Note: the PDK is modified. The flow below ran on IHP SG13G2 with a modified .lib file, in which the cells' delays, pin capacitances and power were randomly rescaled. The results are therefore not those of the original IHP SG13G2. The other PDK files (.lef, .gds, wire RC) are unchanged.

$ cat config.mk
export PLATFORM = ihp-sg13g2
export DESIGN_NAME = manchester_frame_ctrl_flat
export DESIGN_NICKNAME = d
export VERILOG_FILES = /design/src/rtl/manchester_pkg.sv /design/src/rtl/manchester_frame_ctrl_if.sv /design/src/rtl/manchester_frame_fifo.sv /design/src/rtl/manchester_frame_ctrl.sv /design/src/flat_wrapper.sv
export SDC_FILE = /design/constraint.sdc
export NUM_CORES = 1
export LEC_CHECK = 0
export ABC_AREA = 1
export ABC_CLOCK_PERIOD_IN_PS = 2800
export BUFFER_PORTS_ARGS = -buffer_cell sg13g2_buf_1
export CAP_MARGIN = 20
export CELL_PAD_IN_SITES_DETAIL_PLACEMENT = 1
export CELL_PAD_IN_SITES_GLOBAL_PLACEMENT = 1
export CORE_MARGIN = 22
export CORE_UTILIZATION = 47
export DETAILED_ROUTE_END_ITERATION = 10
export GPL_TIMING_DRIVEN = 0
export LIB_FILES = /design/modified/sg13g2_stdcell_typ_1p20V_25C.lib
export PLACE_DENSITY = 0.8
export SLEW_MARGIN = 5
export SYNTH_ARGS = -nofsm -noshare
export SYNTH_HDL_FRONTEND = slang
export SYNTH_SLANG_ARGS = --single-unit
$ cat constraint.sdc
create_clock -name aclk -period 2.8 [get_ports aclk]
set_clock_uncertainty 0.15 [all_clocks]
set_input_delay 0.28 -clock aclk [delete_from_list [all_inputs] [get_ports aclk]]
set_output_delay 0.28 -clock aclk [all_outputs]
set_load 0.03 [all_outputs]
$ cat src/rtl/manchester_pkg.sv
// Shared types and constants for the Manchester receive frame controller.
package manchester_pkg;

   // Controller states: hunt for sync, or assemble payload bytes.
   typedef enum logic {
      HUNT = 1'b0,
      DATA = 1'b1
   } state_t;

   // Preamble + SFD the decoder matches before raising dec_sync.
   localparam logic [15:0] SYNC_WORD = 16'hAAD5;

   // Output FIFO entry layout: {user, last, data[7:0]}.
   localparam int unsigned ENTRY_W  = 10;
   localparam int unsigned DATA_LSB = 0;
   localparam int unsigned DATA_MSB = 7;
   localparam int unsigned LAST_BIT = 8;
   localparam int unsigned USER_BIT = 9;

   function automatic logic [ENTRY_W-1:0] pack_entry(input logic [7:0] data,
                                                     input logic       last,
                                                     input logic       user);
      logic [ENTRY_W-1:0] e;
      e                    = '0;
      e[DATA_MSB:DATA_LSB] = data;
      e[LAST_BIT]          = last;
      e[USER_BIT]          = user;
      return e;
   endfunction

endpackage

$ cat src/rtl/manchester_frame_ctrl_if.sv
// AXI-Stream byte channel carrying frames out of the controller.
interface manchester_frame_ctrl_if;

   logic       tvalid;
   logic       tready;
   logic [7:0] tdata;
   logic       tlast;
   logic       tuser;

   modport master (
      output tvalid,
      output tdata,
      output tlast,
      output tuser,
      input  tready
   );

   modport slave (
      input  tvalid,
      input  tdata,
      input  tlast,
      input  tuser,
      output tready
   );

endinterface

$ cat src/rtl/manchester_frame_fifo.sv
// Synchronous first-word-fall-through FIFO with occupancy output.
module manchester_frame_fifo
   import manchester_pkg::*;
#(
   parameter int unsigned WIDTH = ENTRY_W,
   parameter int unsigned DEPTH = 8
) (
   input  logic                   aclk,
   input  logic                   areset,
   input  logic                   push,
   input  logic [WIDTH-1:0]       wdata,
   input  logic                   pop,
   output logic [WIDTH-1:0]       rdata,
   output logic                   empty,
   output logic [$clog2(DEPTH):0] occupancy
);

   localparam int unsigned AW = (DEPTH > 1) ? $clog2(DEPTH) : 1;
   localparam int unsigned CW = $clog2(DEPTH) + 1;

   logic [WIDTH-1:0] mem [DEPTH];
   logic [AW-1:0]    wr_ptr_q, rd_ptr_q;
   logic [CW-1:0]    count_q;
   logic             full;
   logic             do_push, do_pop;

   assign empty     = (count_q == '0);
   assign full      = (count_q == CW'(DEPTH));
   assign do_push   = push & ~full;
   assign do_pop    = pop & ~empty;
   assign rdata     = mem[rd_ptr_q];
   assign occupancy = count_q;

   function automatic logic [AW-1:0] ptr_next(input logic [AW-1:0] p);
      return (p == AW'(DEPTH - 1)) ? '0 : p + 1'b1;
   endfunction

   // Storage array; contents need no reset since reads are gated by empty.
   always_ff @(posedge aclk) begin
      if (do_push) mem[wr_ptr_q] <= wdata;
   end

   // Pointers and occupancy; simultaneous push and pop leave the count unchanged.
   always_ff @(posedge aclk or posedge areset) begin
      if (areset) begin
         wr_ptr_q <= '0;
         rd_ptr_q <= '0;
         count_q  <= '0;
      end else begin
         if (do_push) wr_ptr_q <= ptr_next(wr_ptr_q);
         if (do_pop)  rd_ptr_q <= ptr_next(rd_ptr_q);
         case ({do_push, do_pop})
            2'b10:   count_q <= count_q + 1'b1;
            2'b01:   count_q <= count_q - 1'b1;
            default: count_q <= count_q;
         endcase
      end
   end

endmodule

$ cat src/rtl/manchester_frame_ctrl.sv
// Frame controller: sequences the decoder, assembles frames into a FIFO and
// emits them as AXI-Stream with tlast and a per-frame error flag.
module manchester_frame_ctrl
   import manchester_pkg::*;
#(
   parameter int unsigned FRAME_SIZE   = 4,
   parameter int unsigned FIFO_DEPTH   = 8,
   parameter int unsigned IDLE_TIMEOUT = 64
) (
   input  logic                    aclk,
   input  logic                    areset,
   input  logic                    dec_sync,
   input  logic                    dec_phase,
   input  logic                    dec_byte_valid,
   input  logic [7:0]              dec_byte,
   input  logic                    dec_code_err,
   output logic                    dec_hunt,
   output logic                    dec_phase_sel,
   manchester_frame_ctrl_if.master m_axis,
   output logic [15:0]             stat_frames,
   output logic [15:0]             stat_drops
);

   localparam int unsigned BW    = (FRAME_SIZE > 1) ? $clog2(FRAME_SIZE) : 1;
   localparam int unsigned OCC_W = $clog2(FIFO_DEPTH) + 1;
   localparam int unsigned IW    = $clog2(IDLE_TIMEOUT + 1);

   state_t               state_q, state_d;
   logic                 phase_q, phase_d;
   logic [BW-1:0]        byte_cnt_q, byte_cnt_d;
   logic [IW-1:0]        idle_cnt_q, idle_cnt_d, idle_inc;
   logic                 err_acc_q, err_acc_d;
   logic [15:0]          frames_q, drops_q;
   logic                 frame_inc, drop_inc;

   logic                 push;
   logic [ENTRY_W-1:0]   wdata;
   logic [ENTRY_W-1:0]   rdata;
   logic                 empty;
   logic [OCC_W-1:0]     occupancy;
   logic                 room, is_last;

   manchester_frame_fifo #(
      .WIDTH (ENTRY_W),
      .DEPTH (FIFO_DEPTH)
   ) u_fifo (
      .aclk      (aclk),
      .areset    (areset),
      .push      (push),
      .wdata     (wdata),
      .pop       (m_axis.tready & ~empty),
      .rdata     (rdata),
      .empty     (empty),
      .occupancy (occupancy)
   );

   // Admit a frame only if a whole frame still fits, so pushes never overflow.
   assign room     = (occupancy <= OCC_W'(FIFO_DEPTH - FRAME_SIZE));
   assign is_last  = (byte_cnt_q == BW'(FRAME_SIZE - 1));
   assign idle_inc = idle_cnt_q + 1'b1;

   // Next-state, FIFO push and statistic increments.
   always_comb begin
      state_d    = state_q;
      phase_d    = phase_q;
      byte_cnt_d = byte_cnt_q;
      idle_cnt_d = idle_cnt_q;
      err_acc_d  = err_acc_q;
      push       = 1'b0;
      wdata      = '0;
      frame_inc  = 1'b0;
      drop_inc   = 1'b0;
      case (state_q)
         HUNT: begin
            // Bytes are ignored here; sync wins over a coincident byte.
            if (dec_sync) begin
               if (room) begin
                  state_d    = DATA;
                  phase_d    = dec_phase;
                  byte_cnt_d = '0;
                  idle_cnt_d = '0;
                  err_acc_d  = 1'b0;
               end else begin
                  drop_inc = 1'b1;
               end
            end
         end
         DATA: begin
            // dec_sync ignored: payload can alias the sync word.
            if (dec_byte_valid) begin
               push       = 1'b1;
               wdata      = pack_entry(dec_byte, is_last,
                                       is_last & (err_acc_q | dec_code_err));
               err_acc_d  = err_acc_q | dec_code_err;
               byte_cnt_d = byte_cnt_q + 1'b1;
               idle_cnt_d = '0;
               if (is_last) begin
                  frame_inc  = 1'b1;
                  byte_cnt_d = '0;
                  state_d    = HUNT;
               end
            end else begin
               idle_cnt_d = idle_inc;
               if (idle_inc == IW'(IDLE_TIMEOUT)) begin
                  state_d = HUNT;
                  if (byte_cnt_q == '0) begin
                     drop_inc = 1'b1;
                  end else begin
                     // Close the partial frame with an errored pad beat.
                     push      = 1'b1;
                     wdata     = pack_entry(8'h00, 1'b1, 1'b1);
                     frame_inc = 1'b1;
                  end
               end
            end
         end
         default: state_d = HUNT;
      endcase
   end

   // Controller state and counters.
   always_ff @(posedge aclk or posedge areset) begin
      if (areset) begin
         state_q    <= HUNT;
         phase_q    <= 1'b0;
         byte_cnt_q <= '0;
         idle_cnt_q <= '0;
         err_acc_q  <= 1'b0;
      end else begin
         state_q    <= state_d;
         phase_q    <= phase_d;
         byte_cnt_q <= byte_cnt_d;
         idle_cnt_q <= idle_cnt_d;
         err_acc_q  <= err_acc_d;
      end
   end

   // Saturating frame and drop statistics.
   always_ff @(posedge aclk or posedge areset) begin
      if (areset) begin
         frames_q <= '0;
         drops_q  <= '0;
      end else begin
         if (frame_inc && frames_q != 16'hFFFF) frames_q <= frames_q + 1'b1;
         if (drop_inc && drops_q != 16'hFFFF)   drops_q  <= drops_q + 1'b1;
      end
   end

   assign dec_hunt      = (state_q == HUNT);
   assign dec_phase_sel = phase_q;
   assign stat_frames   = frames_q;
   assign stat_drops    = drops_q;

   // Payload fields are held at zero whenever no beat is offered.
   assign m_axis.tvalid = ~empty;
   assign m_axis.tdata  = empty ? 8'h00 : rdata[DATA_MSB:DATA_LSB];
   assign m_axis.tlast  = empty ? 1'b0 : rdata[LAST_BIT];
   assign m_axis.tuser  = empty ? 1'b0 : rdata[USER_BIT];

endmodule

$ cat src/flat_wrapper.sv
// flat-port wrapper written by rule: the top's interface ports become plain ports
module manchester_frame_ctrl_flat import manchester_pkg::*;
#(
   parameter int unsigned FRAME_SIZE   = 4,
   parameter int unsigned FIFO_DEPTH   = 8,
   parameter int unsigned IDLE_TIMEOUT = 64
)
  (aclk, areset, dec_sync, dec_phase, dec_byte_valid, dec_byte, dec_code_err, dec_hunt, dec_phase_sel, stat_frames, stat_drops, m_axis_tvalid, m_axis_tdata, m_axis_tlast, m_axis_tuser, m_axis_tready);
  manchester_frame_ctrl_if m_axis_i ();
  input  logic aclk;
  input  logic areset;
  input  logic dec_sync;
  input  logic dec_phase;
  input  logic dec_byte_valid;
  input  logic [7:0] dec_byte;
  input  logic dec_code_err;
  output logic dec_hunt;
  output logic dec_phase_sel;
  output logic [15:0] stat_frames;
  output logic [15:0] stat_drops;
  output wire logic [$bits(m_axis_i.tvalid)-1:0] m_axis_tvalid;
  output wire logic [$bits(m_axis_i.tdata)-1:0] m_axis_tdata;
  output wire logic [$bits(m_axis_i.tlast)-1:0] m_axis_tlast;
  output wire logic [$bits(m_axis_i.tuser)-1:0] m_axis_tuser;
  input wire logic [$bits(m_axis_i.tready)-1:0] m_axis_tready;
  assign m_axis_tvalid = m_axis_i.tvalid;
  assign m_axis_tdata = m_axis_i.tdata;
  assign m_axis_tlast = m_axis_i.tlast;
  assign m_axis_tuser = m_axis_i.tuser;
  assign m_axis_i.tready = m_axis_tready;
  manchester_frame_ctrl #(.FRAME_SIZE(FRAME_SIZE), .FIFO_DEPTH(FIFO_DEPTH), .IDLE_TIMEOUT(IDLE_TIMEOUT)) u_core (.aclk(aclk), .areset(areset), .dec_sync(dec_sync), .dec_phase(dec_phase), .dec_byte_valid(dec_byte_valid), .dec_byte(dec_byte), .dec_code_err(dec_code_err), .dec_hunt(dec_hunt), .dec_phase_sel(dec_phase_sel), .m_axis(m_axis_i), .stat_frames(stat_frames), .stat_drops(stat_drops));
endmodule
$ cat ihp-sg13g2_excerpts/config.mk
# Excerpt of ihp-sg13g2/config.mk
# A value set with ?= is a default, which the design's own settings replace.
export DONT_USE_CELLS += \
sg13g2_lgcp_1 \
sg13g2_sighold \
sg13g2_slgcp_1 \
sg13g2_dfrbp_2
export IO_PLACER_V ?= Metal2
export IO_PLACER_H ?= Metal3
export MIN_ROUTING_LAYER    ?= Metal2
export MAX_ROUTING_LAYER    ?= Metal5
$ cat ihp-sg13g2_excerpts/tech.lef
# Excerpt of ihp-sg13g2/lef/sg13g2_tech.lef
LAYER Metal2
  TYPE ROUTING ;
  DIRECTION VERTICAL ;
  PITCH 0.48 ;
  WIDTH 0.20 ;
END Metal2
LAYER Metal3
  TYPE ROUTING ;
  DIRECTION HORIZONTAL ;
  PITCH 0.42 ;
  WIDTH 0.20 ;
END Metal3
LAYER Metal4
  TYPE ROUTING ;
  DIRECTION VERTICAL ;
  PITCH 0.48 ;
  WIDTH 0.20 ;
END Metal4
LAYER Metal5
  TYPE ROUTING ;
  DIRECTION HORIZONTAL ;
  PITCH 0.42 ;
  WIDTH 0.20 ;
END Metal5
# Excerpt of ihp-sg13g2/lef/sg13g2_stdcell.lef
SITE CoreSite
  CLASS CORE ;
  SIZE 0.48 BY 3.78 ;
END CoreSite
$ cat ihp-sg13g2_excerpts/setRC.tcl
# Excerpt of ihp-sg13g2/setRC.tcl
# Resistance in kohm and capacitance in pF, per um of wire. Final timing uses extracted values instead.
set_layer_rc -layer Metal2 -resistance 2.53519E-03 -capacitance 1.69121E-04
set_layer_rc -layer Metal3 -resistance 1.54329E-03 -capacitance 1.82832E-04
set_layer_rc -layer Metal4 -resistance 6.31424E-04 -capacitance 1.66454E-04
set_layer_rc -layer Metal5 -resistance 6.84051E-04 -capacitance 8.57431E-05
set_wire_rc -signal -resistance 2.07259E-03 -capacitance 1.73072E-04
set_wire_rc -clock -resistance 2.48603E-03 -capacitance 1.44812E-04
$ cat ihp-sg13g2_excerpts/modified/cells.lib
/* Modified .lib (not the original IHP SG13G2 values) */
/* An excerpt, not the whole library; the values are the modified ones that the flow read. Cells:
   for some kinds of gate, the type with the most instances after synthesis of run 1. Some cells of
   the worst setup path after synthesis of run 1 are included. Delay tables are given for some arcs
   of that path, cut to the rows and columns near its slews and loads. The other tables are samples,
   cut to their first index points. Everything else is left out. */
/* /design/modified/sg13g2_stdcell_typ_1p20V_25C.lib (modified) */
library (sg13g2_stdcell_typ_1p20V_25C) {
  delay_model : table_lookup;
  capacitive_load_unit (1,pf);
  leakage_power_unit : "1pW";
  time_unit : "1ns";
  voltage_unit : "1V";
  input_threshold_pct_fall : 50;
  input_threshold_pct_rise : 50;
  nom_voltage : 1.2;
  output_threshold_pct_fall : 50;
  output_threshold_pct_rise : 50;
  slew_lower_threshold_pct_fall : 20;
  slew_lower_threshold_pct_rise : 20;
  slew_upper_threshold_pct_fall : 80;
  slew_upper_threshold_pct_rise : 80;
  power_lut_template (POWER_7x7ds1) {
    variable_1 : input_transition_time;
    variable_2 : total_output_net_capacitance;
  }
  lu_table_template (TIMING_DELAY_7x7ds1) {
    variable_1 : input_net_transition;
    variable_2 : total_output_net_capacitance;
  }
  power_lut_template (passive_POWER_7x1ds1) {
    variable_1 : input_transition_time;
  }
  cell (sg13g2_a21oi_1) {
    area : 9.072;
    cell_leakage_power : 278.179;
    pin (Y) {
      direction : "output";
      function : "!((A1*A2)+B1)";
      max_capacitance : 0.3;
      timing () {
        related_pin : "A1";
        timing_sense : negative_unate;
        timing_type : combinational;
        cell_rise (TIMING_DELAY_7x7ds1) {
          index_1 ("0.0186, 0.0966");
          index_2 ("0.001, 0.0234");
          values ( \
            "0.0473793, 0.18049", \
            "0.0733743, 0.213274" \
          );
        }
      }
      internal_power () {
        related_pin : "B1";
        rise_power (POWER_7x7ds1) {
          index_1 ("0.0186, 0.0966, 0.174");
          index_2 ("0.001, 0.0234");
          values ( \
            "0.00220478, 0.00264468", \
            "0.00214634, 0.00240001", \
            "0.00229774, 0.00232475" \
          );
        }
      }
    }
    pin (A1) {
      direction : "input";
      capacitance : 0.00331531;
      rise_capacitance : 0.00328451;
      fall_capacitance : 0.00334611;
    }
    pin (A2) {
      direction : "input";
      capacitance : 0.00335444;
      rise_capacitance : 0.0034054;
      fall_capacitance : 0.00330348;
    }
    pin (B1) {
      direction : "input";
      capacitance : 0.00316612;
      rise_capacitance : 0.00324368;
      fall_capacitance : 0.00308857;
    }
  }
  cell (sg13g2_and2_1) {
    area : 9.072;
    cell_leakage_power : 156.875;
    pin (X) {
      direction : "output";
      function : "(A*B)";
      max_capacitance : 0.3;
      timing () {
        related_pin : "A";
        timing_sense : positive_unate;
        timing_type : combinational;
        cell_rise (TIMING_DELAY_7x7ds1) {
          index_1 ("0.0186, 0.0966, 0.174");
          index_2 ("0.001, 0.0234");
          values ( \
            "0.0676235, 0.137784", \
            "0.100457, 0.17161", \
            "0.122003, 0.193999" \
          );
        }
      }
    }
    pin (A) {
      direction : "input";
      capacitance : 0.00233916;
      rise_capacitance : 0.00234082;
      fall_capacitance : 0.00233748;
    }
    pin (B) {
      direction : "input";
      capacitance : 0.00233323;
      rise_capacitance : 0.00238234;
      fall_capacitance : 0.00228412;
    }
  }
  cell (sg13g2_buf_2) {
    area : 9.072;
    cell_leakage_power : 324.966;
    pin (X) {
      direction : "output";
      function : "A";
      max_capacitance : 0.6;
    }
    pin (A) {
      direction : "input";
      capacitance : 0.00269784;
      rise_capacitance : 0.00274289;
      fall_capacitance : 0.00265279;
    }
  }
  cell (sg13g2_buf_8) {
    area : 23.5872;
    pin (X) {
      direction : "output";
      function : "A";
      max_capacitance : 2.4;
      timing () {
        related_pin : "A";
        timing_sense : positive_unate;
        timing_type : combinational;
        cell_rise (TIMING_DELAY_7x7ds1) {
          index_1 ("0.0186, 0.0966, 0.174, 0.3294");
          index_2 ("0.001, 0.1872");
          values ( \
            "0.0893926, 0.205938", \
            "0.149886, 0.268312", \
            "0.189242, 0.31081", \
            "0.24615, 0.374859" \
          );
        }
      }
    }
    pin (A) {
      direction : "input";
      capacitance : 0.00882275;
      rise_capacitance : 0.00897012;
      fall_capacitance : 0.0086754;
    }
  }
  cell (sg13g2_dfrbpq_1) {
    area : 48.9888;
    cell_leakage_power : 1215.03;
    pin (Q) {
      direction : "output";
      function : "IQ";
      max_capacitance : 0.3;
      timing () {
        related_pin : "CLK";
        timing_sense : non_unate;
        timing_type : rising_edge;
        cell_rise (TIMING_DELAY_7x7ds1) {
          index_1 ("0.0186, 0.0966, 0.174");
          index_2 ("0.039, 0.0648, 0.108");
          values ( \
            "0.423795, 0.538787, 0.730054", \
            "0.485014, 0.599434, 0.790827", \
            "0.525874, 0.640275, 0.83161" \
          );
        }
      }
    }
    pin (CLK) {
      direction : "input";
      capacitance : 0.00271429;
      rise_capacitance : 0.00290996;
      fall_capacitance : 0.002486;
      internal_power () {
        rise_power (passive_POWER_7x1ds1) {
          index_1 ("0.0186, 0.0966");
          values ( \
            "0.0125934, 0.012153" \
          );
        }
      }
    }
    pin (D) {
      direction : "input";
      capacitance : 0.00139123;
      rise_capacitance : 0.00138134;
      fall_capacitance : 0.00140113;
    }
    pin (RESET_B) {
      direction : "input";
      capacitance : 0.00498493;
      rise_capacitance : 0.00499466;
      fall_capacitance : 0.00497681;
    }
    ff (IQ,IQN) {
      clear : "RESET_B'";
      clocked_on : "CLK";
      next_state : "D";
    }
  }
  cell (sg13g2_inv_1) {
    area : 5.4432;
    cell_leakage_power : 98.915;
    pin (Y) {
      direction : "output";
      function : "!(A)";
      max_capacitance : 0.3;
      timing () {
        related_pin : "A";
        timing_sense : negative_unate;
        timing_type : combinational;
        cell_rise (TIMING_DELAY_7x7ds1) {
          index_1 ("0.0186, 0.0966, 0.174");
          index_2 ("0.001, 0.0234, 0.039");
          values ( \
            "0.0289962, 0.119705, 0.180673", \
            "0.0561651, 0.179604, 0.243002", \
            "0.0697376, 0.227052, 0.297844" \
          );
        }
      }
    }
    pin (A) {
      direction : "input";
      capacitance : 0.00223661;
      rise_capacitance : 0.00227698;
      fall_capacitance : 0.00219625;
    }
  }
  cell (sg13g2_mux2_1) {
    area : 18.144;
    cell_leakage_power : 569.043;
    pin (X) {
      direction : "output";
      function : "(!S*A0)+(S*A1)";
      max_capacitance : 0.3;
      timing () {
        related_pin : "A0";
        timing_sense : positive_unate;
        timing_type : combinational;
        cell_rise (TIMING_DELAY_7x7ds1) {
          index_1 ("0.0186, 0.0966");
          index_2 ("0.001, 0.0234, 0.039");
          values ( \
            "0.109645, 0.207655, 0.269261", \
            "0.158932, 0.257404, 0.319144" \
          );
        }
      }
    }
    pin (A0) {
      direction : "input";
      capacitance : 0.00314202;
      rise_capacitance : 0.00319;
      fall_capacitance : 0.00309403;
    }
    pin (A1) {
      direction : "input";
      capacitance : 0.00325961;
      rise_capacitance : 0.0033074;
      fall_capacitance : 0.00321182;
    }
    pin (S) {
      direction : "input";
      capacitance : 0.00570685;
      rise_capacitance : 0.00575915;
      fall_capacitance : 0.00565455;
    }
  }
  cell (sg13g2_nand2_1) {
    area : 7.2576;
    cell_leakage_power : 151.117;
    pin (Y) {
      direction : "output";
      function : "!(A*B)";
      max_capacitance : 0.3;
    }
    pin (A) {
      direction : "input";
      capacitance : 0.00279935;
      rise_capacitance : 0.00283981;
      fall_capacitance : 0.00275889;
    }
    pin (B) {
      direction : "input";
      capacitance : 0.00288878;
      rise_capacitance : 0.00300315;
      fall_capacitance : 0.00277439;
    }
  }
  cell (sg13g2_nand2_2) {
    area : 10.8864;
    pin (Y) {
      direction : "output";
      function : "!(A*B)";
      max_capacitance : 0.6;
      timing () {
        related_pin : "A";
        timing_sense : negative_unate;
        timing_type : combinational;
        cell_fall (TIMING_DELAY_7x7ds1) {
          index_1 ("0.0966, 0.174, 0.3294, 0.6408");
          index_2 ("0.001, 0.0468");
          values ( \
            "0.0715364, 0.249731", \
            "0.0888753, 0.302589", \
            "0.112213, 0.385753", \
            "0.146031, 0.509695" \
          );
        }
      }
    }
    pin (A) {
      direction : "input";
      capacitance : 0.00542387;
      rise_capacitance : 0.00551369;
      fall_capacitance : 0.00533406;
    }
    pin (B) {
      direction : "input";
      capacitance : 0.00554174;
      rise_capacitance : 0.00577374;
      fall_capacitance : 0.00530973;
    }
  }
  cell (sg13g2_nor2_1) {
    area : 7.2576;
    cell_leakage_power : 97.0205;
    pin (Y) {
      direction : "output";
      function : "!(A+B)";
      max_capacitance : 0.3;
      timing () {
        related_pin : "A";
        timing_sense : negative_unate;
        timing_type : combinational;
        cell_rise (TIMING_DELAY_7x7ds1) {
          index_1 ("0.0186, 0.0966");
          index_2 ("0.001, 0.0234, 0.039");
          values ( \
            "0.0406895, 0.167729, 0.254815", \
            "0.0636423, 0.197919, 0.285297" \
          );
        }
      }
      internal_power () {
        related_pin : "B";
        rise_power (POWER_7x7ds1) {
          index_1 ("0.0186, 0.0966");
          index_2 ("0.001, 0.0234");
          values ( \
            "0.00266232, 0.00316028", \
            "0.00256289, 0.00285839" \
          );
        }
      }
    }
    pin (A) {
      direction : "input";
      capacitance : 0.00264539;
      rise_capacitance : 0.0026206;
      fall_capacitance : 0.00267019;
    }
    pin (B) {
      direction : "input";
      capacitance : 0.00253958;
      rise_capacitance : 0.00260371;
      fall_capacitance : 0.00247545;
    }
  }
  cell (sg13g2_nor3_1) {
    area : 9.072;
    pin (Y) {
      direction : "output";
      function : "!(A+B+C)";
      max_capacitance : 0.3;
      timing () {
        related_pin : "C";
        timing_sense : negative_unate;
        timing_type : combinational;
        cell_fall (TIMING_DELAY_7x7ds1) {
          index_1 ("0.0186, 0.0966, 0.174");
          index_2 ("0.001, 0.0234");
          values ( \
            "0.0231482, 0.0711078", \
            "0.0460007, 0.11586", \
            "0.058016, 0.149173" \
          );
        }
      }
    }
    pin (A) {
      direction : "input";
      capacitance : 0.00261955;
      rise_capacitance : 0.00258401;
      fall_capacitance : 0.00265508;
    }
    pin (B) {
      direction : "input";
      capacitance : 0.00262937;
      rise_capacitance : 0.00262101;
      fall_capacitance : 0.00263774;
    }
    pin (C) {
      direction : "input";
      capacitance : 0.00252192;
      rise_capacitance : 0.00258928;
      fall_capacitance : 0.00245457;
    }
  }
  cell (sg13g2_o21ai_1) {
    area : 9.072;
    cell_leakage_power : 163.366;
    pin (Y) {
      direction : "output";
      function : "!((A1+A2)*B1)";
      max_capacitance : 0.3;
      timing () {
        related_pin : "A1";
        timing_sense : negative_unate;
        timing_type : combinational;
        cell_rise (TIMING_DELAY_7x7ds1) {
          index_1 ("0.0186, 0.0966");
          index_2 ("0.001, 0.0234");
          values ( \
            "0.0975886, 0.326495", \
            "0.139209, 0.373807" \
          );
        }
      }
    }
    pin (A1) {
      direction : "input";
      capacitance : 0.00337155;
      rise_capacitance : 0.00346418;
      fall_capacitance : 0.00327892;
    }
    pin (A2) {
      direction : "input";
      capacitance : 0.0033406;
      rise_capacitance : 0.00352754;
      fall_capacitance : 0.00315366;
    }
    pin (B1) {
      direction : "input";
      capacitance : 0.00320963;
      rise_capacitance : 0.00329962;
      fall_capacitance : 0.00311964;
    }
  }
  cell (sg13g2_or2_1) {
    area : 9.072;
    cell_leakage_power : 130.98;
    pin (X) {
      direction : "output";
      function : "(A+B)";
      max_capacitance : 0.3;
      timing () {
        related_pin : "A";
        timing_sense : positive_unate;
        timing_type : combinational;
        cell_rise (TIMING_DELAY_7x7ds1) {
          index_1 ("0.0186, 0.0966");
          index_2 ("0.001, 0.0234");
          values ( \
            "0.0901867, 0.195746", \
            "0.149649, 0.256045" \
          );
        }
      }
    }
    pin (A) {
      direction : "input";
      capacitance : 0.001975;
      rise_capacitance : 0.00196744;
      fall_capacitance : 0.00198255;
    }
    pin (B) {
      direction : "input";
      capacitance : 0.0018377;
      rise_capacitance : 0.00187917;
      fall_capacitance : 0.00179622;
    }
  }
  cell (sg13g2_tiehi) {
    area : 7.2576;
    cell_leakage_power : 70.26;
    pin (L_HI) {
      direction : "output";
      function : "1";
    }
  }
  cell (sg13g2_xnor2_1) {
    area : 14.5152;
    cell_leakage_power : 317.47;
    pin (Y) {
      direction : "output";
      function : "!(A^B)";
      max_capacitance : 0.3;
      timing () {
        related_pin : "A";
        timing_sense : non_unate;
        timing_type : combinational;
        cell_rise (TIMING_DELAY_7x7ds1) {
          index_1 ("0.0186, 0.0966, 0.174");
          index_2 ("0.001, 0.0234, 0.039");
          values ( \
            "0.0685391, 0.234883, 0.348197", \
            "0.103242, 0.275415, 0.389188", \
            "0.124799, 0.310422, 0.425178" \
          );
        }
      }
    }
    pin (A) {
      direction : "input";
      capacitance : 0.00511583;
      rise_capacitance : 0.00514603;
      fall_capacitance : 0.00508563;
    }
    pin (B) {
      direction : "input";
      capacitance : 0.00463036;
      rise_capacitance : 0.00464975;
      fall_capacitance : 0.00461098;
    }
  }
}
The following results are with the modified .lib, not the original.
# After elaboration in Yosys (flattened, before gate mapping)
# Memories as Yosys holds them, arrays and structs flattened.
# Index checks and enable logic that the tools add are counted.
# W data, S select, Z words.
# word_totals
latch_bits	0
ramBits	80
input_bits	15
mem_bits_ro	0
mem_count	1
register_bits	54
# op_classes
n_shift	0
n_bitwise	8
order_cmp	1
n_reduce_logical	8
addsub	8
n_eq_ne	12
muxes	44
div	0
mul	0
# memory_table
memory	depth	word_bits	read_ports	rd_clocked_by_memory_dff	write_ports	line	source
u_core.u_fifo.mem	8	10	1	0	1	manchester_frame_fifo.sv:21	logic [WIDTH-1:0] mem [DEPTH];
# ops
operator	count
$mux W10	4
$add A16 B1 Y16 const B	2
$ne A16 B16 Y1 const B	2
$mux W1	24
$mux W7	3
$pmux W7 S2	1
$mux W2	4
$mux W8	1
$pmux W4 S2	1
$add A7 B1 Y7 const B	1
$eq A7 B7 Y1 const B	1
$add A3 B1 Y3 const B	2
$eq A3 B3 Y1 const B	2
$mux W3	2
$pmux W1 S2	3
$reduce_and A3 Y1	2
$add A4 B1 Y4 const B	1
$and A1 B1 Y1	4
$eq A2 B2 Y1 const B	2
$eq A4 B4 Y1 const B	1
$le A4 B3 Y1 const B	1
$logic_not A4 Y1	1
$ne A2 B2 Y1 const B	2
$pmux W2 S2	1
other kinds (10)	13

# Depth between registers and ports, before layout
# Gate-level depths: netlist of run 1.
# logic_depth
word_depth	8
depth_mapped	15
ltp_nobuf	14

# Cells and area by module
# From an unflattened synthesis of run 1, not the netlist that was laid out.
# hier_totals
cells_unflattened	813
hier_area_um2	12927.5
# modules_own_cells
mod	cells_each	area_each_um2	instances
manchester_frame_fifo	481	8282.7	1
manchester_frame_ctrl	332	4644.8	1

# Worst setup path before layout of run 1
# Ideal clock, no wire load.
# synth_path
kind	register -> register
from	reg u_core.drops_q[0] (netlist: u_core.stat_drops[0])
to	reg u_core.drops_q[6] (netlist: u_core.stat_drops[6])
path_buffers	1
arrival_ps	1962
setup_time_ps	195
path_stages_with_launch	12
path_slack_ps	492
required_time_ps	2455
synth_period_minus_slack_ps	2308
path_cell_list	dfrbpq_1 > nand2_2 > nor4_2 > nand2_2 > nor4_2 > nand2_2 > nor4_2 > nand2_2 > nor3_2 > buf_8 > nor3_1 > nor2_1
# synth_via
elab_chain_len	2
# synth_rtl
element	line	source
start, declared	manchester_frame_ctrl.sv:33	logic [15:0] frames_q, drops_q;
start signal, assigned	manchester_frame_ctrl.sv:145	if (drop_inc && drops_q != 16'hFFFF) drops_q <= drops_q + 1'b1;
parallel branches: the longest is 2 deep, another holds $add A16 B1 Y16	--	
# Parallel ways; which one is timed is not known.
# A chain may end at the register's enable or synchronous reset.

# Final worst setup path of run 1
# layout_path
from	reg u_core.u_fifo.rd_ptr_q[0]
to	out m_axis_tdata[3]
# layout_via
elab_chain_len	2
# layout_rtl
element	line	source
start, declared	manchester_frame_fifo.sv:22	logic [AW-1:0] wr_ptr_q, rd_ptr_q;
start signal, assigned	manchester_frame_fifo.sv:51	if (do_pop) rd_ptr_q <= ptr_next(rd_ptr_q);
$mem_v2 Z8 W10	--	
$mux W8	manchester_frame_ctrl.sv:156	assign m_axis.tdata = empty ? 8'h00 : rdata[DATA_MSB:DATA_LSB];
end, declared	flat_wrapper.sv:22	output wire logic [$bits(m_axis_i.tdata)-1:0] m_axis_tdata;
# No other way between the ends.

# Cells and area after synthesis of run 1, for the excerpt's cell types
# synth_cells_by_type
cell_type	count	area_um2
nor2_1	202	1466.0
dfrbpq_1	134	6564.5
a21oi_1	128	1161.2
inv_1	90	489.9
nor3_1	71	644.1
xnor2_1	20	290.3
nand2_1	17	123.4
buf_2	14	127.0
o21ai_1	9	81.6
nand2_2	8	87.1
buf_8	4	94.3
mux2_1	1	18.1
and2_1	1	9.1
or2_1	1	9.1
tiehi	1	7.3
types not in the excerpt (15)	90	988.5
total	791	12161.5

# Cell delays on the worst setup path before layout of run 1
# Ideal clock, no wire load.
# synth_path_start
kind	register -> register
launch_clock_arrival_ns	0.0000
# synth_arcs
cell_type	arc	edges	input_slew_ns	fanout	output_load_pF	arc_delay_ns	out_arrival_ns
dfrbpq_1	CLK->Q	rise->rise	0.0000	5	0.0457	0.4389	0.4389
nand2_2	A->Y	rise->fall	0.3077	4	0.0142	0.1854	0.6243
nor4_2	D->Y	fall->rise	0.1448	3	0.0129	0.1664	0.7907
nand2_2	A->Y	rise->fall	0.1746	4	0.0139	0.1493	0.9400
nor4_2	D->Y	fall->rise	0.1249	3	0.0129	0.1614	1.1014
nand2_2	A->Y	rise->fall	0.1722	4	0.0139	0.1485	1.2499
nor4_2	D->Y	fall->rise	0.1249	4	0.0130	0.1622	1.4120
nand2_2	A->Y	rise->fall	0.1732	2	0.0072	0.1174	1.5294
nor3_2	C->Y	fall->rise	0.0960	5	0.0193	0.1500	1.6794
buf_8	A->X	rise->rise	0.1578	10	0.0259	0.1972	1.8766
nor3_1	C->Y	rise->fall	0.0525	1	0.0027	0.0374	1.9140
nor2_1	A->Y	fall->rise	0.0366	1	0.0014	0.0482	1.9622
# synth_capture
arrival_ns	1.9622
required_time_ns	2.4546
path_slack_ns	0.4924

The following results are with the modified .lib, not the original.
==> impl_metrics.json, run 1 <==
{
  "synthCells": 791,
  "antenna_found_initial": 0,
  "critPathLaunchType": "flop",
  "endpoint_kind": "primary output",
  "nets": 1066,
  "tightest_slew_ns": 0.676,
  "drt_pass1_iterations": 4,
  "worstPathArrival_ns": 2.36,
  "clock_latency_ns": 0.65,
  "ys_seq_area_share_pct": 54.0,
  "crit_fanout": 8,
  "hold_path.class": "input port to flop",
  "core_um2": 25500,
  "required_ns": 2.37,
  "crit_type": "flop to primary output",
  "clock_path_buffers": 3,
  "ctsHtreeMaxLevel": 5,
  "r2r_start": "u_core.stat_drops[0]",
  "rrSetupSlack_ns": 0.12,
  "synth_common_cells": "nor2_1 (202), dfrbpq_1 (134), a21oi_1 (128)",
  "synth_comb_area_leader": "simple AND/OR/NAND/NOR gates",
  "max_freq_mhz": 358,
  "viasPerCell": 5.85,
  "power.leakage_nw": 886,
  "drive_above_1_share_pct": 16.4,
  "row_count": 42,
  "start_util_pct": 47.8,
  "clk_pin_slew_ns": 0.04,
  "clock_sinks": 134,
  "tritoncts": "built",
  "grt_max_degree": 17,
  "yosysTopAreaCell": "dfrbpq_1",
  "wl_metal4_um": 1060,
  "holdPathStages": 3,
  "status": "finished, violations left",
  "r2r_end": "u_core.stat_drops[0]",
  "ios": 60,
  "drv_fanout": 1,
  "antenna_cells": 0,
  "yosysWarningCount": 1,
  "wirelength_um": 30500,
  "port_buffers": 59,
  "vias": 6176,
  "synth_most_common_cell": "nor2_1",
  "grt_usage_pct": 9.32,
  "wl_per_cell_um": 28.9,
  "die_h_um": 205,
  "grt_pass1_vias": 6385,
  "syn2layout_area_growth_pct": 29.5,
  "grt_pass1_wl_um": 44400,
  "synth.ff_latch_count": 134,
  "fin_crit_ns": 2.79,
  "synthTopCellsByArea": "dfrbpq_1 (54%), nor2_1 (12%), a21oi_1 (9.5%)",
  "syn_area_um2": 12200,
  "p_per_area_nw_per_um2": 694,
  "die_area_um2": 42000,
  "synth.distinct_cells": 30,
  "ir_drop_uv": 12400,
  "hold_viol_final": 0,
  "crit_path_end": "m_axis_tdata[3]",
  "wl_metal2_um": 17000,
  "reg2reg_depth": 12,
  "hold_ws_ns": 0.0340,
  "wl_metal3_um": 12400,
  "place.gp.congestion": 0.512,
  "dp_hpwl_um": 21300,
  "synth-compound-area-share_pct": 11.7,
  "cp-startpoint": "u_core.u_fifo.rd_ptr_q[0]",
  "grt_overflow": 0,
  "syn_avg_cell_area_um2": 15.4,
  "synth-simple-area-share_pct": 24.2,
  "ant_nets": 0,
  "synth_top_area_share_pct": 54.0,
  "drc": 0,
  "cts_made_buffers": 49,
  "fin_crit_sh_pct": 99.6,
  "drv_slew": 0,
  "violations": "max-fanout violations",
  "die_w_um": 205,
  "drt_iter0_markers": 255,
  "tap_cells": 0,
  "power_mw": 10.9,
  "fill_cells": 1675,
  "finalSetupViolCount": 0,
  "synth_xor_area_share_pct": 2.86,
  "relSlewSlack_pct": 73.0,
  "maxCapViolCount": 0,
  "fin_setup_tns_ns": 0,
  "synth_ff_type": "dfrbpq_1",
  "cts_root_buf": "buf_8",
  "synth.area.mux_share_pct": 0.149
}
area by class of cell:
| type | instances | area (um2) | area share, % |
|---|---|---|---|
| Buffer | 33 | 425 | 2.70 |
| Clock buffer | 55 | 1560 | 9.90 |
| Inverter | 91 | 501 | 3.18 |
| Multi-Input combinational cell | 531 | 4810 | 30.6 |
| Sequential cell | 134 | 6570 | 41.7 |
| Tie cell | 80 | 581 | 3.69 |
| Timing Repair Buffer | 131 | 1300 | 8.23 |
flip-flops by register name, indices dropped and copies added, names as in the netlist:
name	count
u_core.err_acc_q	1
u_core.state_q	1
u_core.u_fifo.occupancy	4
u_core.byte_cnt_q	2
u_core.idle_cnt_q	7
u_core.u_fifo.rd_ptr_q	3
u_core.u_fifo.wr_ptr_q	3
u_core.dec_phase_sel	1
u_core.stat_frames	16
u_core.stat_drops	16
u_core.u_fifo.mem	80
kinds of logic after synthesis:
| kind of cell | Yosys count |
|---|---|
| other | 1 |
| flip-flops | 134 |
| XOR/XNOR | 24 |
| AND/OR/NAND/NOR | 354 |
| buffers and inverters | 125 |
| AO/OA/AOI/OAI | 152 |
| multiplexers | 1 |
layer usage:
layer   vias up  share of wire (%)  GRT usage [%]
Metal5        -              0.023              0
Metal1     3114                  -              -
Metal4        3                3.5          0.308
Metal3      126                 41           13.9
Metal2     2933                 56           24.3
metrics by stage:
step                      util, %  setup WS, ns  instances  instance area (um2)
after floorplan                 -         0.492        870                12700
after global placement       51.7        -0.102        929                13200
after detailed placement     53.1       -0.0997        976                13500
after CTS                    60.4       0.00125       1042                15400
after global routing         61.9       -0.0981       1055                15700
final                        61.9       0.00983       1055                15700
timing repair:
item	CTS	global route
gates resized for setup	47	56
setup buffers	3	14
hold endpoints to repair	14	0
setup endpoints to repair	20	92
pin swaps	1	9
hold buffers	8	0
report_power, final:
| part | internal [mW] | switching, mW |
|---|---|---|
| combinational | 1.41 | 1.78 |
| clock | 2.38 | 0.724 |
| sequential | 4.26 | 0.360 |
worst max-delay path, stage by stage, from the launching register on:
cell      delay, ns
dfrbpq_2       0.33
buf_8          0.16
buf_8          0.14
buf_8          0.14
buf_8          0.14
a21oi_1        0.11
o21ai_1        0.17
a21oi_1        0.07
nor3_1         0.17
buf_2          0.28
placed cells by master, fill, tap and decap left out, types with 4 or more instances in the layout:
cell and count:
a21oi_1 128, a22oi_1 10, buf_1 84, buf_16 16
buf_2 48, buf_4 12, buf_8 51, dfrbpq_1 130
dfrbpq_2 4, dlygate4sd3_1 8, inv_1 88, nand2_1 17
nand2_2 8, nor2_1 199, nor2_2 13, nor2b_1 25
nor3_1 63, nor3_2 11, nor4_1 8, nor4_2 6
o21ai_1 9, tiehi 80, xnor2_1 20, xor2_1 4
worst min path at each step:
| stage | to | startpoint | slack [ns] |
|---|---|---|---|
| after CTS | u_core.u_fifo.mem[7][0] | dec_byte[0] | 0.02 |
| final | u_core.u_fifo.mem[0][0] | dec_byte[0] | 0.03 |
| after global placement | u_core.idle_cnt_q[5] | u_core.idle_cnt_q[5] | 0.26 |
| after global routing | u_core.u_fifo.mem[7][0] | dec_byte[0] | 0.04 |
| after detailed placement | u_core.idle_cnt_q[5] | u_core.idle_cnt_q[5] | 0.26 |
| after floorplan | u_core.idle_cnt_q[5] | u_core.idle_cnt_q[5] | 0.24 |
Power figures use the tool's default switching activity.
==> run 2: changes to the inputs <==
--- a/config.mk
+++ b/config.mk
@@ -12,11 +12,11 @@
 export CELL_PAD_IN_SITES_DETAIL_PLACEMENT = 1
 export CELL_PAD_IN_SITES_GLOBAL_PLACEMENT = 1
 export CORE_MARGIN = 22
-export CORE_UTILIZATION = 47
+export CORE_UTILIZATION = 30
 export DETAILED_ROUTE_END_ITERATION = 10
 export GPL_TIMING_DRIVEN = 0
 export LIB_FILES = /design/modified/sg13g2_stdcell_typ_1p20V_25C.lib
-export PLACE_DENSITY = 0.8
+export PLACE_DENSITY = 0.55
 export SLEW_MARGIN = 5
 export SYNTH_ARGS = -nofsm -noshare
 export SYNTH_HDL_FRONTEND = slang
==> constraint.sdc (replaced) <==
create_clock -name aclk -period 2.8 [get_ports aclk]
set_clock_uncertainty 0.15 [all_clocks]
set_input_delay 0.28 -clock aclk [delete_from_list [all_inputs] [get_ports aclk]]
set_output_delay 0.28 -clock aclk [all_outputs]
set_load 0.02 [all_outputs]
The following results are with the modified .lib, not the original.
==> run 2 against run 1 <==
The run still ends with max-fanout violations unresolved. Worst hold slack worse by 0.010 ns. Sequential cell count unchanged. Clock-buffer cell count unchanged.
==> impl_metrics.json, run 2 (synthesized netlist as in run 1, its figures left out) <==
{
  "status": "finished, violations left",
  "violations": "max-fanout violations",
  "finalSetupViolCount": 0,
  "relSlewSlack_pct": 76.0,
  "port_buffers": 59,
  "ant_nets": 0,
  "drive_above_1_share_pct": 18.7,
  "antenna_cells": 0,
  "multiInputGateArea_um2": 4900,
  "clk_pin_slew_ns": 0.04,
  "cts_made_buffers": 49,
  "drt_iter0_markers": 240,
  "vias": 5942,
  "ir_drop_uv": 8520,
  "grt_usage_pct": 6.90,
  "drv_fanout": 1,
  "wl_per_cell_um": 29.1,
  "grt_max_degree": 17,
  "tritoncts": "built",
  "crit_top_cell": "buf_16",
  "viasPerCell": 5.56,
  "antenna_found_initial": 0,
  "crit_path_cell_trace": "buf_8 > buf_16 > buf_16 > buf_16 > a21oi_2 > o21ai_1 > a21oi_1 > nor3_2 > buf_8",
  "hold_path.class": "input port to flop",
  "wl_metal3_um": 13500,
  "tap_cells": 0,
  "crit_fanout": 8,
  "final_common_cell": "nor2_1",
  "syn2layout_area_growth_pct": 33.3,
  "ios": 60,
  "register_area_um2": 6580,
  "crit_path_max_incr_delay_ns": 0.34,
  "clock_path_buffers": 3,
  "ctsHtreeMaxLevel": 5,
  "die_w_um": 245,
  "place.gp.congestion": 0.491,
  "p_per_area_nw_per_um2": 674,
  "fin_crit_ns": 2.72,
  "slowest_stage": "dfrbpq_2",
  "dp_hpwl_um": 23000,
  "rsz0062_at_grt": "true",
  "start_util_pct": 30.2,
  "fin_ws_ns": 0.0831,
  "wirelength_um": 31100,
  "dp_slack_ns": -0.0582,
  "max_freq_mhz": 368,
  "core_um2": 40300,
  "fin_crit_sh_pct": 97.0,
  "fill_cells": 2844,
  "worstPathArrival_ns": 2.29,
  "path_buf_inv": 5,
  "grt_pass1_vias": 6335,
  "wl_metal2_um": 17300,
  "required_ns": 2.37,
  "clock_latency_ns": 0.66,
  "tightest_slew_ns": 0.603,
  "clock_sinks": 134,
  "critPathLaunchType": "flop",
  "largest_reg_flops": 80,
  "utilization_pct": 40.2,
  "grt_overflow": 0,
  "power.leakage_nw": 2000,
  "hold_viol_final": 0,
  "endpoint_kind": "primary output",
  "die_area_um2": 60200,
  "grt_pass1_wl_um": 46600,
  "top_register": "u_core.u_fifo.mem",
  "cts_root_buf": "buf_8",
  "drv_slew": 0,
  "path_delay_family": "buffers and inverters",
  "crit_type": "flop to primary output",
  "wl_metal4_um": 189,
  "nets": 1080,
  "drt_pass1_iterations": 4,
  "die_h_um": 245,
  "row_count": 53,
  "maxCapViolCount": 0,
  "final_cell_mix": "nor2_1 (198), a21oi_1 (125), dfrbpq_1 (125), buf_1 (92), inv_1 (84)",
  "drc": 0
}
-- run 2: final cells by class --
type	instances	share of cell area, %
tie cells	80	3.58
plain buffers	33	3.29
clock buffers	55	9.61
repair buffers	145	9.57
flip-flops and latches	134	40.6
inverters	91	3.13
multi-input cells	531	30.2
-- run 2: through the flow --
step / std cells / setup TNS, ns / area, um2 / total power [mW] / hold slack (ns)
global placement: 929 / -12.90 / 13200 / 7.07 / 0.256
global route: 1069 / -0.434 / 16200 / 11.5 / 0.0593
detailed placement: 976 / -0.343 / 13500 / 7.22 / 0.266
floorplan: 870 / 0 / 12700 / 6.22 / 0.238
finish: 1069 / 0 / 16200 / 10.9 / 0.0239
CTS: 1042 / 0 / 15400 / 10.6 / 0.0437
-- run 2: metal layers --
metal	part of all wire, %	track usage, %	vias up
Metal1	-	-	3160
Metal2	56	17.4	2744
Metal3	44	10.9	38
Metal4	0.61	0	0
Metal5	0	0	-
-- run 2: worst register-to-register path, stage delays in order, from the launching register on --
cell and delay (ns):
dfrbpq_2 0.35, nand2_2 0.11, nor4_2 0.17, nand2_2 0.17
nor4_2 0.21, nand2_2 0.18, nor4_2 0.23, nand2_2 0.14
nor3_2 0.21, buf_8 0.20, buf_4 0.18, nor3_1 0.05
nor2_1 0.07
-- run 2: where the power goes --
group	internal [mW]	total [mW]	switching (mW)
registers	4.27	4.62	0.346
logic	1.55	3.20	1.65
clock network	2.38	3.11	0.730
total	8.20	10.9	2.73
-- run 2: repair_timing --
action | in CTS | in global routing
gates resized for setup | 42 | 104
endpoints found under the setup margin | 25 | 102
hold buffers | 7 | 5
hold endpoints to repair | 12 | 23
pin swaps | 0 | 18
setup buffers | 4 | 23
-- run 2: worst paths after layout --
path                            slack [ns]  cells after the start                      start                       to
worst max-delay path                  0.08                      9  u_core.u_fifo.rd_ptr_q[0]          m_axis_tdata[1]
worst min-delay path                  0.02                      3                dec_byte[6]  u_core.u_fifo.mem[1][6]
worst max register to register        0.18                     12       u_core.stat_drops[0]     u_core.stat_drops[7]
worst min register to register        0.28                      2    u_core.u_fifo.mem[2][1]  u_core.u_fifo.mem[2][1]
max in group asynchronous             1.17                      5                     areset   u_core.stat_frames[12]
min in group asynchronous             0.20                      3                     areset     u_core.stat_drops[4]
==> run 3: changes to the inputs <==
==> constraint.sdc (replaced) <==
create_clock -name aclk -period 2.8 [get_ports aclk]
set_clock_uncertainty 0.15 [all_clocks]
set_input_delay 0.14 -clock aclk [delete_from_list [all_inputs] [get_ports aclk]]
set_output_delay 0.14 -clock aclk [all_outputs]
set_load 0.02 [all_outputs]
The following results are with the modified .lib, not the original.
==> run 3 against run 2 <==
The flow still finishes with violations (max-fanout violations). Sequential share of layout area rose by 0.65 points. Non-clock buffer count decreased by 7. Global-route usage about the same. Combinational power down 9.1%. Fmax rose by 2.5%. Via count fell by 0.89%. Clock power about the same. Die area unchanged. Critical path depth unchanged. Critical endpoint is now m_axis_tdata[4]. Largest cell class unchanged.
==> impl_metrics.json, run 3 (synthesized netlist as in run 1, its figures left out) <==
{
  "status": "finished, violations left",
  "violations": "max-fanout violations",
  "dp_hpwl_um": 23000,
  "die_h_um": 245,
  "grt_max_degree": 17,
  "hold_viol_final": 0,
  "final_common_cell": "nor2_1",
  "power_mw": 10.6,
  "place.gp.congestion": 0.491,
  "required_ns": 2.51,
  "clk_pin_slew_ns": 0.04,
  "hold_path.class": "input port to async pin",
  "relSlewSlack_pct": 75.1,
  "drv_slew": 0,
  "critPathLaunchType": "flop",
  "switchingPower_mw": 2.64,
  "crit_top_cell": "buf_8",
  "tap_cells": 0,
  "antenna_found_initial": 0,
  "fin_ws_ns": 0.150,
  "tritoncts": "built",
  "ir_drop_uv": 5690,
  "crit_path_cell_trace": "buf_8 > buf_8 > buf_2 > buf_8 > nor2_1 > nor3_2 > nor4_1 > nor3_2 > buf_2",
  "clock_sinks": 134,
  "power.leakage_nw": 2010,
  "wirelength_um": 30800,
  "core_um2": 40300,
  "max_freq_mhz": 377,
  "die_area_um2": 60200,
  "final_cell_mix": "nor2_1 (199), a21oi_1 (128), dfrbpq_1 (125), buf_1 (86), inv_1 (85)",
  "crit_path_max_incr_delay_ns": 0.33,
  "grt_overflow": 0,
  "dp.cells": 976,
  "sw_frac_of_total_pct": 24.9,
  "comb_power_share_pct": 27.4,
  "drt_pass1_iterations": 4,
  "crit_type": "flop to primary output",
  "cts_root_buf": "buf_8",
  "crit_fanout": 8,
  "drv_fanout": 1,
  "clock_power_share_pct": 29.2,
  "row_count": 53,
  "path_delay_family": "buffers and inverters",
  "worstPathArrival_ns": 2.36,
  "die_w_um": 245,
  "cts_made_buffers": 49,
  "drc": 0,
  "top_register": "u_core.u_fifo.mem",
  "p_per_area_nw_per_um2": 666,
  "syn2layout_area_growth_pct": 31.2,
  "grt_usage_pct": 6.91,
  "start_util_pct": 30.2,
  "grt_pass1_vias": 6343,
  "ant_nets": 0,
  "maxCapViolCount": 0,
  "wl_per_cell_um": 29.0,
  "ios": 60,
  "clock_path_buffers": 3,
  "tightest_slew_ns": 0.625,
  "slowest_stage": "dfrbpq_2",
  "dp_slack_ns": -0.0582,
  "largest_reg_flops": 80,
  "viasPerCell": 5.55,
  "utilization_pct": 39.6,
  "ctsHtreeMaxLevel": 5,
  "nets": 1073,
  "fin_crit_sh_pct": 94.7,
  "antenna_cells": 0,
  "clock_latency_ns": 0.66,
  "drt_iter0_markers": 218,
  "vias": 5889,
  "path_buf_inv": 5,
  "fin_crit_ns": 2.65,
  "finalSetupViolCount": 0,
  "p_seq_share_pct": 43.4,
  "endpoint_kind": "primary output",
  "rsz0062_at_grt": "true",
  "p_int_mw": 7.98,
  "final_cells": 1062,
  "grt_pass1_wl_um": 46700,
  "drive_above_1_share_pct": 16.9,
  "port_buffers": 59
}
## run 3: repair_timing
| action | CTS | global route |
|---|---|---|
| setup endpoints to repair | 24 | 102 |
| pin swaps | 0 | 10 |
| hold buffers | 12 | 4 |
| hold endpoints to repair | 46 | 32 |
| gates resized for setup | 30 | 90 |
| setup buffers | 0 | 16 |
## run 3: power groups by stage
stage,sequential [mW],combinational [mW],clock [mW]
floorplan,4.62,1.60,0
global placement,4.63,2.44,0
detailed placement,4.63,2.58,0
CTS,4.60,2.75,3.15
global route,4.68,3.25,3.25
finish,4.61,2.91,3.11
## run 3: stage by stage
| step | setup TNS [ns] | area (um2) | hold WS (ns) |
|---|---|---|---|
| global placement | -5.34 | 13200 | 0.256 |
| finish | 0 | 16000 | 0.0486 |
| CTS | 0 | 15400 | 0.00409 |
| detailed placement | -0.235 | 13500 | 0.266 |
| floorplan | 0 | 12700 | 0.187 |
| global route | -0.380 | 16000 | 0.103 |
## run 3: tightest hold or removal path, stage by stage
cell   delay, ns
buf_1       0.08
inv_1       0.06
buf_1       0.29
## run 3: metal layers
metal | vias to the layer above | part of all wire, % | routed length (um) | global-route usage [%]
Metal1 | 3149 | - | - | -
Metal2 | 2686 | 55 | 17000 | 17.3
Metal3 | 54 | 44 | 13500 | 11.0
Metal4 | 0 | 1.2 | 377 | 0
Metal5 | - | 0 | 0 | 0
## run 3: area by class of cell
class                           instances  area [um2]
Fill cell                            2850       24300
Timing Repair Buffer                  138        1450
Multi-Input combinational cell        531        4800
Buffer                                 33         483
Tie cell                               80         581
Inverter                               91         506
Sequential cell                       134        6580
Clock buffer                           55        1560
## run 3: worst paths after layout
path                                                start  cells after the start                 endpoint  slack [ns]
worst min-delay path                               areset                      3     u_core.stat_drops[4]        0.05
max in group asynchronous                          areset                      5   u_core.stat_frames[12]        1.29
min in group aclk                 u_core.u_fifo.mem[2][1]                      2  u_core.u_fifo.mem[2][1]        0.28
worst min register to register    u_core.u_fifo.mem[2][1]                      2  u_core.u_fifo.mem[2][1]        0.28
worst max register to register       u_core.stat_drops[0]                     12     u_core.stat_drops[7]        0.18
worst max-delay path            u_core.u_fifo.rd_ptr_q[0]                      9          m_axis_tdata[4]        0.15
